### src/rtl/phanxu8_rr_pkg.sv
// Shared constants, state encoding and rotate helper for the phanxu8 round-robin arbiter.
package phanxu8_rr_pkg;
  localparam int N     = 8;
  localparam int IDX_W = 3;

  typedef enum logic {
    ST_IDLE = 1'b0,
    ST_BUSY = 1'b1
  } state_e;

  // Rotate right so that bit `s` of v lands at bit 0.
  function automatic logic [N-1:0] rotr(input logic [N-1:0] v, input logic [IDX_W-1:0] s);
    logic [2*N-1:0] d;
    d = {v, v} >> s;
    return d[N-1:0];
  endfunction
endpackage

### src/rtl/phanxu8_rr_uutien8_3.sv
// Combinational 8->3 priority encoder: lowest set bit index plus a found flag.
module uutien8_3
  import phanxu8_rr_pkg::*;
(
  input  logic [N-1:0]     vec_i,
  output logic [IDX_W-1:0] idx_o,
  output logic             found_o
);
  always_comb begin
    idx_o   = '0;
    found_o = 1'b0;
    for (int i = N-1; i >= 0; i--) begin
      if (vec_i[i]) begin
        idx_o   = IDX_W'(i);
        found_o = 1'b1;
      end
    end
  end
endmodule

### src/rtl/phanxu8_rr.sv
// Eight-way round-robin arbiter with registered one-hot/index grant and a hold limit.
module phanxu8_rr
  import phanxu8_rr_pkg::*;
#(
  parameter int HOLD_MAX = 16
) (
  input  logic             clk,
  input  logic             rst_n,
  input  logic [N-1:0]     req_i,
  output logic [N-1:0]     gnt_o,
  output logic [IDX_W-1:0] gnt_idx_o,
  output logic             gnt_valid_o,
  output logic             preempt_o
);
  localparam int CNT_W = (HOLD_MAX < 1) ? 1 : $clog2(HOLD_MAX + 1);
  localparam logic [CNT_W-1:0] CNT_SAT  = CNT_W'(HOLD_MAX);
  localparam logic [CNT_W-1:0] CNT_LAST = CNT_W'((HOLD_MAX > 0) ? HOLD_MAX - 1 : 0);

  state_e           state_q, state_d;
  logic [IDX_W-1:0] ptr_q, ptr_d;
  logic [CNT_W-1:0] cnt_q, cnt_d;
  logic [N-1:0]     gnt_q, gnt_d;
  logic [IDX_W-1:0] idx_q, idx_d;
  logic             pre_q, pre_d;

  logic [IDX_W-1:0] base;
  logic [N-1:0]     cand;
  logic [IDX_W-1:0] enc_idx, sel_idx;
  logic             found;
  logic             owner_req, hold_hit;

  // One encoder serves both cases: from ptr when idle, from just past the
  // owner (owner masked out) when busy.
  always_comb begin
    base = (state_q == ST_BUSY) ? idx_q + 1'b1 : ptr_q;
    cand = (state_q == ST_BUSY) ? (req_i & ~gnt_q) : req_i;
  end

  uutien8_3 u_enc (
    .vec_i   (rotr(cand, base)),
    .idx_o   (enc_idx),
    .found_o (found)
  );

  assign sel_idx   = enc_idx + base;
  assign owner_req = req_i[idx_q];
  assign hold_hit  = (HOLD_MAX != 0) && (cnt_q == CNT_LAST);

  always_comb begin
    state_d = state_q;
    ptr_d   = ptr_q;
    cnt_d   = cnt_q;
    gnt_d   = gnt_q;
    idx_d   = idx_q;
    pre_d   = 1'b0;
    case (state_q)
      ST_IDLE: begin
        if (found) begin
          state_d = ST_BUSY;
          gnt_d   = N'(1) << sel_idx;
          idx_d   = sel_idx;
          cnt_d   = '0;
        end
      end
      ST_BUSY: begin
        if (!owner_req || hold_hit) begin
          // Release wins over a simultaneous hold-limit expiry.
          ptr_d = idx_q + 1'b1;
          pre_d = owner_req;
          cnt_d = '0;
          if (found) begin
            gnt_d = N'(1) << sel_idx;
            idx_d = sel_idx;
          end else if (!owner_req) begin
            state_d = ST_IDLE;
            gnt_d   = '0;
            idx_d   = '0;
          end
        end else if (cnt_q != CNT_SAT) begin
          cnt_d = cnt_q + 1'b1;
        end
      end
      default: state_d = ST_IDLE;
    endcase
  end

  always_ff @(posedge clk or negedge rst_n) begin
    if (!rst_n) begin
      state_q <= ST_IDLE;
      ptr_q   <= '0;
      cnt_q   <= '0;
      gnt_q   <= '0;
      idx_q   <= '0;
      pre_q   <= 1'b0;
    end else begin
      state_q <= state_d;
      ptr_q   <= ptr_d;
      cnt_q   <= cnt_d;
      gnt_q   <= gnt_d;
      idx_q   <= idx_d;
      pre_q   <= pre_d;
    end
  end

  assign gnt_o       = gnt_q;
  assign gnt_idx_o   = idx_q;
  assign gnt_valid_o = (state_q == ST_BUSY);
  assign preempt_o   = pre_q;
endmodule
### config.mk
export PLATFORM = ihp-sg13g2
export DESIGN_NAME = phanxu8_rr
export DESIGN_NICKNAME = d
export VERILOG_FILES = /design/src/rtl/phanxu8_rr_pkg.sv /design/src/rtl/phanxu8_rr_uutien8_3.sv /design/src/rtl/phanxu8_rr.sv
export SDC_FILE = /design/constraint.sdc
export NUM_CORES = 1
export LEC_CHECK = 0
export BUFFER_PORTS_ARGS = -buffer_cell sg13g2_buf_2
export CAP_MARGIN = 0
export CELL_PAD_IN_SITES_DETAIL_PLACEMENT = 0
export CELL_PAD_IN_SITES_GLOBAL_PLACEMENT = 1
export CORE_MARGIN = 20
export CORE_UTILIZATION = 45
export DETAILED_ROUTE_END_ITERATION = 10
export PLACE_DENSITY_LB_ADDON = 0.3
export SETUP_SLACK_MARGIN = 0.15
export SLEW_MARGIN = 40
export SYNTH_ARGS = -nofsm -noshare
export SYNTH_HDL_FRONTEND = slang
export SYNTH_SLANG_ARGS = --single-unit
### constraint.sdc
create_clock -name clk -period 5.85 [get_ports clk]
set_clock_uncertainty 0.1 [all_clocks]
set_input_delay 1.17 -clock clk [delete_from_list [all_inputs] [get_ports clk]]
set_output_delay 1.17 -clock clk [all_outputs]
set_load 0.005 [all_outputs]
==> results.toml, run 1 <==
[status]
outcome = "finished clean"

[finish]
insertedDiodeCount = 0
drive_gt1_share_pct = 12.6
regArea_um2 = 1030
fin_cells = 285
finalNetCount = 294
multi_input_area_um2 = 2260
syn_to_final_growth_pct = 7.42
final_util_pct = 51.3
fillerInstances = 451

[worst_hold_path]
hp-class = "reg -> reg"
hold_path_depth = 2
worstHoldStart = "cnt_q[4]$_DFFE_PN0P_"
hold_end = "cnt_q[4]$_DFFE_PN0P_"

[synth]
syn-cell-area_um2 = 3470
ys_ff_latch = 21
synth_cells = 251
synth_area_per_cell_um2 = 13.8
synth_warnings = 1
synth_seq_area_share_pct = 29.6
synthDistinctLibCells = 31
syn_nets = 261

[timing]
maxSlewHeadroom_pct = 83.8
timing_max_transition_violations_final = 0
hold_slack_ps = 196
fmax_ghz = 0.331
rsz0062_at_grt = "false"
worst_pin_slew_ps = 405
fin_crit_ps = 3030
finalSetupTns_ps = 0
period_share_pct = 51.7
drv_fanout = 0
finalHoldViolations = 0
setup_violations = 0

[clock_network]
cts_made_buffers = 5
clk_latency_ps = 190
h-tree-depth = 2
cts-root-buf = "buf_4"
cts_setup_buffers = 0
cts_tree = "done"
post_cts_resized = 0
clock-sinks = 21
clock_path_buffers = 2
clk_pin_slew_ps = 40
holdBufCountCts = 0

[worst_setup_path]
r2r_start = "gnt_valid_o$_DFF_PN0_"
cp.required_ps = 5820
cp.arrival_ps = 3000
r2r_end = "gnt_o[4]$_DFFE_PN0P_"
ff2ff_path_depth = 13
reg2reg_slack_ps = 3110
path_common_cell = "a221oi_1"
crit_chain = "buf_2 -> nand3b_1 -> mux2_2 -> and2_1 -> a221oi_1 -> a22oi_1 -> a221oi_1 -> o21ai_1 -> xnor2_1 -> nor3_1 -> a21o_1"
startpoint_type = "input port"
cp-end-kind = "register"
crit_slowest_cell = "o21ai_1"
path_class = "in -> reg"
slowest_delay_ps = 240
worstPathMaxFanout = 5

[floorplanning]
initial_core_util_pct = 47.8
die_w_um = 128
core.rowCount = 22
die_y_um = 128
core_um2 = 7260
ios = 23
n_tap_cell = 0
design.die.area_um2 = 16300

[place]
place_hpwl_mm = 6.21
portBuffers = 22
gp_congestion = 0.493
place_inst = 277

[drt]
vias_per_cell = 6.82
remaining_drc_errors = 0
num_vias = 1943
dr.pass1.iters = 4
wl_per_cell_um = 26.5
antenna_left = 0
drt_first_iter_violations = 148
wl_mm = 7.55

[run]
drv_cap = 0

[global_routing]
grt_overflow = 0
antenna_found_initial = 0
grt_pass1_vias = 1926
grt_usage_pct = 6.52
grt_max_degree = 9
grt_pass1_wl_mm = 12.0
registers in the layout (all words and copies together), names as in the netlist:
name         cells
preempt_o        1
cnt_q            5
gnt_idx_o        3
gnt_o            8
gnt_valid_o      1
ptr_q            3
through the flow:
step	setup slack (ps)	instance area [um^2]
final	2820	3730
after global placement	2650	3640
after global routing	2690	3730
after CTS	2850	3730
after floorplan	3110	3470
after detailed placement	2660	3640
layout by cell type, fill, tap and decap left out, types with 2 or more instances in the layout:
cell type / netlist / final
nand2_1: 32 / 32
nand3_1: 26 / 26
o21ai_1: 25 / 25
buf_2: 3 / 22
dfrbpq_1: 21 / 21
nand2b_1: 14 / 14
inv_1: 10 / 13
mux2_1: 13 / 13
nor2_1: 13 / 13
buf_1: 4 / 13
a21oi_1: 11 / 11
and2_1: 9 / 9
a21o_1: 9 / 9
a221oi_1: 8 / 8
nand3b_1: 6 / 6
mux2_2: 5 / 5
nor3_1: 5 / 5
a22oi_1: 5 / 5
or3_1: 5 / 5
buf_4: 0 / 5
nor2b_1: 4 / 4
and3_1: 4 / 4
xor2_1: 3 / 3
xnor2_1: 3 / 3
nand4_1: 3 / 3
nand2_2: 2 / 2
a21oi_2: 2 / 2
mux4_1: 2 / 2
layer usage:
layer | vias up | routed length, um | global-route usage, %
Metal1 | 992 | - | -
Metal2 | 906 | 4120 | 17.4
Metal3 | 45 | 3190 | 9.67
Metal4 | 0 | 240 | 0
Metal5 | - | 0 | 0
Yosys cell counts:
library cell  count  area share, %
and3_1            4            1.5
and4_1            1           0.42
a21oi_1          11            2.9
nand2b_1         14            3.7
nor3_1            5            1.3
a21o_1            9            3.3
xor2_1            3            1.3
nand2_1          32            6.7
nand2_2           2           0.63
nor4_1            1           0.31
a221oi_1          8            3.3
buf_8             1           0.68
xnor2_1           3            1.3
nor2b_1           4            1.0
dfrbpq_1         21             30
buf_16            1            1.3
buf_2             3           0.78
a22oi_1           5            1.6
or3_1             5            1.8
nand3_1          26            6.8
mux4_1            2            2.2
nand3b_1          6            2.2
mux2_2            5            2.9
and2_1            9            2.4
nor2_1           13            2.7
a21oi_2           2           0.84
o21ai_1          25            6.5
nand4_1           3           0.94
mux2_1           13            6.8
inv_1            10            1.6
buf_1             4           0.84
worst max-delay path by stage:
stage,startpoint,slack [ps],cells after the start,to
floorplan,req_i[6],3110,10,gnt_o[0]$_DFFE_PN0P_
global placement,req_i[6],2650,11,gnt_o[0]$_DFFE_PN0P_
detailed placement,req_i[6],2660,11,gnt_o[4]$_DFFE_PN0P_
CTS,req_i[6],2850,11,gnt_o[4]$_DFFE_PN0P_
global route,req_i[6],2690,11,gnt_o[4]$_DFFE_PN0P_
finish,req_i[6],2820,11,gnt_o[4]$_DFFE_PN0P_
kinds of logic after synthesis:
kind of cell,count (synthesis),synth area share [%]
buffers and inverters,19,5.18
AND/OR/NAND/NOR,125,32.4
multiplexers,20,11.9
XOR/XNOR,6,2.51
AO/OA/AOI/OAI,60,18.4
flip-flops,21,29.6
critical path, delay by kind of cell:
kind,cells,cell delay [ps]
xor+xnor,1,200
buf+inv,1,70
compound gates,5,930
mux,1,200
simple gates,3,430
cell type report:
class | count | share of cell area [%]
multi-input cells | 211 | 60.7
flip-flops and latches | 21 | 27.6
repair buffers | 35 | 7.88
clock buffers | 5 | 1.95
inverters | 10 | 1.46
clock inverters | 3 | 0.438
Power of run 1 is left out: the tool's default activity adds up to more than one toggle a clock period on the data nets, which glitch-free logic cannot reach.
==> run 2: changes to the inputs <==
- clock period: 5.85 -> 2.85 ns (I/O delays scaled with it)
==> run 2 against run 1 <==
  * Via count up 1.4%
  * Global-route usage is 0.18 points lower
  * Largest cell class unchanged
  * Clock-buffer cell count did not move
  * Highest routed layer unchanged
  * Sequential share of layout area decreased by 0.17 points
  * Critical path depth is 1 lower
  * Wire length shrank 3.8%
  * Worst hold slack better by 7.7 ps
  * Flip-flop and latch count unchanged
==> results.toml, run 2 (synthesized netlist as in run 1, its figures left out) <==
[place]
place_area_um2 = 3660
place_hpwl_mm = 6.00
gp_congestion = 0.495
portBuffers = 22

[clock_network]
clk_pin_slew_ps = 40
post_cts_resized = 0
cts_made_buffers = 5
cts-root-buf = "buf_4"
holdBufCountCts = 0
h-tree-depth = 2
clk_latency_ps = 190
clock-sinks = 21
clock_path_buffers = 2
cts_tree = "done"

[run]
drv_cap = 0

[floorplanning]
n_tap_cell = 0
initial_core_util_pct = 47.8
core.rowCount = 22
ios = 23
design.die.area_um2 = 16300
core_um2 = 7260
die_y_um = 128
die_w_um = 128

[worst_hold_path]
hp-class = "reg -> reg"

[worst_setup_path]
path_class = "reg -> reg"
cp.required_ps = 2800
reg2reg_slack_ps = 320
crit_chain = "xor2_1 -> mux2_2 -> and2_1 -> a221oi_1 -> a22oi_1 -> a221oi_1 -> o21ai_1 -> xnor2_1 -> nand3_1 -> o21ai_1"
slowest_delay_ps = 370
worstPathMaxFanout = 8
startpoint_type = "register"
cp.arrival_ps = 2480
crit_slowest_cell = "xor2_1"
cp-end-kind = "register"

[global_routing]
grt_usage_pct = 6.34
grt_overflow = 0
grt_pass1_wl_mm = 11.7
antenna_found_initial = 0
grt_pass1_vias = 1961
grt_max_degree = 9

[timing]
drv_fanout = 0
period_share_pct = 88.8
setup_violations = 0
rsz0062_at_grt = "false"
timing_max_transition_violations_final = 0
fmax_ghz = 0.395
maxSlewHeadroom_pct = 85.5
hold_slack_ps = 204
fin_crit_ps = 2530
finalHoldViolations = 0
worst_pin_slew_ps = 365
finalSetupTns_ps = 0

[finish]
layout_commonest_cell = "nand2_1"
fin_area_um2 = 3750
syn_to_final_growth_pct = 8.10
drive_gt1_share_pct = 12.8
insertedDiodeCount = 0
largest_reg_flops = 8
final_cell_mix = "nand2_1 (32), nand3_1 (26), o21ai_1 (25)"
finalNetCount = 297

[drt]
num_vias = 1970
drt_first_iter_violations = 144
antenna_left = 0
vias_per_cell = 6.84
wl_mm = 7.26
dr.pass1.iters = 4
wl_per_cell_um = 25.2
remaining_drc_errors = 0

[status]
outcome = "finished clean"
[run 2: changes by cell type in the layout (fill, tap and decap cells not counted), sizes merged]
cell and delta:
buf +3
[run 2: critical path, delay by kind of cell, from the launching register on]
family,cells,cell delay (ps)
compound gates,5,830
xor+xnor,2,580
simple gates,2,310
flops,1,300
mux,1,290
[run 2: worst paths after layout]
path,startpoint,to,depth (start not counted)
hold / removal,cnt_q[4]$_DFFE_PN0P_,cnt_q[4]$_DFFE_PN0P_,2
setup / recovery,gnt_idx_o[1]$_DFFE_PN0P_,gnt_o[2]$_DFFE_PN0P_,10
min in group asynchronous,rst_n,cnt_q[3]$_DFFE_PN0P_,1
setup reg to reg,gnt_idx_o[1]$_DFFE_PN0P_,gnt_o[2]$_DFFE_PN0P_,10
hold reg to reg,cnt_q[4]$_DFFE_PN0P_,cnt_q[4]$_DFFE_PN0P_,2
max in group asynchronous,rst_n,ptr_q[2]$_DFFE_PN0P_,3
[run 2: repair_timing]
action                                  4_1_cts  5_1_grt
hold endpoints to repair                      0        0
setup buffers                                 0        1
endpoints found under the setup margin        0        2
[run 2: final cells by class]
class                           count  area [um^2]
Clock buffer                        5         72.6
Fill cell                         443         3510
Multi-Input combinational cell    211         2260
Inverter                           10         54.4
Timing Repair Buffer               38          318
Sequential cell                    21         1030
Clock inverter                      3         16.3
[run 2: metrics by stage]
stage	utilization, %	instances	worst slack, ps
final	51.6	288	320
after global routing	51.6	288	155
after global placement	50.3	279	325
after floorplan	-	251	694
after CTS	51.5	287	323
after detailed placement	50.3	279	317
[run 2: metal layers]
layer	wire length [um]	share of wire [%]	GRT usage, %	vias up
Metal1	-	-	-	993
Metal2	3930	54	16.9	919
Metal3	3030	42	9.21	58
Metal4	309	4.3	0.263	0
Metal5	0	0	0	-
Power of run 2 is left out for the same reason.
==> run 3: changes to the inputs <==
- CELL_PAD_IN_SITES_DETAIL_PLACEMENT: 0 -> 1
- CELL_PAD_IN_SITES_GLOBAL_PLACEMENT: 1 -> 2
- CORE_UTILIZATION: 45 -> 38
- CTS_CLUSTER_DIAMETER: unset -> 200
==> run 3 against run 2 <==
  * Core utilization is 7.9 points lower
  * Highest routed layer unchanged
  * Die area up 12%
  * Critical endpoint is now gnt_o[6]$_DFFE_PN0P_
  * Via count increased by 0.10%
  * Worst hold slack hardly changed
  * Final cell count rose by 1.0%
  * Sequential share of layout area decreased by 0.16 points
  * Fmax up 1.5%
==> results.toml, run 3 (synthesized netlist as in run 1, its figures left out) <==
[drt]
antenna_left = 0
dr.pass1.iters = 4
wl_mm = 8.25
wl_per_cell_um = 28.4
num_vias = 1972
remaining_drc_errors = 0
vias_per_cell = 6.78
drt_first_iter_violations = 102

[timing]
maxSlewHeadroom_pct = 88.0
rsz0062_at_grt = "false"
finalHoldViolations = 0
finalSetupTns_ps = 0
worst_pin_slew_ps = 301
fmax_ghz = 0.401
setup_violations = 0
drv_fanout = 0
fin_crit_ps = 2490
timing_max_transition_violations_final = 0
period_share_pct = 87.4
setup_slack_ps = 359

[finish]
largest_reg_flops = 8
layout_commonest_cell = "nand2_1"
insertedDiodeCount = 0
multi_input_area_um2 = 2260
final_cell_mix = "nand2_1 (32), nand3_1 (26), o21ai_1 (25)"
finalNetCount = 300
final_util_pct = 43.8
regArea_um2 = 1030
drive_gt1_share_pct = 12.7
fillerInstances = 675
syn_to_final_growth_pct = 8.73

[worst_setup_path]
cp-end-kind = "register"
r2r_start = "gnt_idx_o[1]$_DFFE_PN0P_"
path_class = "reg -> reg"
crit_slowest_cell = "dfrbpq_1"
cp.arrival_ps = 2450
cp-startpoint = "gnt_idx_o[1]$_DFFE_PN0P_"
slowest_delay_ps = 300
worstPathMaxFanout = 8
cp.required_ps = 2810
crit_chain = "xnor2_1 -> buf_1 -> nand3_1 -> and3_1 -> a21o_1 -> a221oi_1 -> o21ai_1 -> xnor2_1 -> xnor2_1 -> nand3_1 -> o21ai_1"
startpoint_type = "register"
path_common_cell = "xnor2_1"

[global_routing]
grt_overflow = 0
grt_max_degree = 9
antenna_found_initial = 0
metal2_usage_pct = 15.4
grt_usage_pct = 6.25
globalRoutemetal4Util_pct = 0
grt_pass1_vias = 2025
grt_pass1_wl_mm = 12.7
busiest_layer = "Metal2"
grt.metal3_usage_pct = 10.2

[clock_network]
cts_tree = "done"
cts-root-buf = "buf_4"
clock-sinks = 21
clk_latency_ps = 190
clk_pin_slew_ps = 50
clock_path_buffers = 2
cts_made_buffers = 5
h-tree-depth = 2
post_cts_resized = 0

[place]
portBuffers = 22
place_hpwl_mm = 6.76
pre_cts_ws_ps = 239
gp_congestion = 0.503

[status]
outcome = "finished clean"

[floorplanning]
core.rowCount = 24
n_tap_cell = 0
die_y_um = 136
die_w_um = 136
design.die.area_um2 = 18400
core_um2 = 8620
ios = 23
initial_core_util_pct = 40.3

[worst_hold_path]
worstHoldStart = "gnt_o[7]$_DFFE_PN0P_"
hp-class = "reg -> reg"

[run]
drv_cap = 0
[run 3: changes by cell type in the layout (fill, tap and decap cells not counted), sizes merged]
cell  delta
buf      +3
[run 3: critical path: cells and delay by family, from the launching register on]
family / cells / cell delay (ps)
AO/OA/AOI/OAI: 4 / 680
XOR/XNOR: 3 / 700
buffers and inverters: 1 / 150
flip-flops: 1 / 300
AND/OR/NAND/NOR: 3 / 420
[run 3: worst paths after layout]
| check | endpoint | slack, ps | cells past startpoint |
|---|---|---|---|
| hold / removal | gnt_o[7]$_DFFE_PN0P_ | 200 | 2 |
| min in group asynchronous | gnt_o[5]$_DFFE_PN0P_ | 510 | 1 |
| max in group asynchronous | gnt_o[0]$_DFFE_PN0P_ | 1570 | 3 |
| setup reg to reg | gnt_o[6]$_DFFE_PN0P_ | 360 | 11 |
| hold reg to reg | gnt_o[7]$_DFFE_PN0P_ | 200 | 2 |
| setup / recovery | gnt_o[6]$_DFFE_PN0P_ | 360 | 11 |
[run 3: what timing repair did]
item                       4_1_cts  5_1_grt
hold buffers                     0        0
setup endpoints to repair        0        7
setup buffers                    0        6
[run 3: layer usage]
metal | routed length, um | vias up
Metal3 | 3780 | 26
Metal5 | 0 | -
Metal4 | 185 | 0
Metal2 | 4290 | 947
Metal1 | - | 999
[run 3: through the flow]
| step | hold slack [ps] | std cells | cell area, um^2 |
|---|---|---|---|
| 3_3_place_gp | 192 | 277 | 3640 |
| 5_1_grt | 231 | 291 | 3770 |
| 4_1_cts | 208 | 285 | 3730 |
| 6_report | 203 | 291 | 3770 |
| 2_1_floorplan | 167 | 251 | 3470 |
| 3_5_place_dp | 188 | 277 | 3640 |
[run 3: area by class of cell]
type                       instances  area share (%)
inverter                          10            1.44
multi-input combinational        211            60.0
clock buffer                       5            1.92
clock inverter                     3           0.433
sequential                        21            27.3
timing repair buffer              41            8.99
Power of run 3 is left out for the same reason.
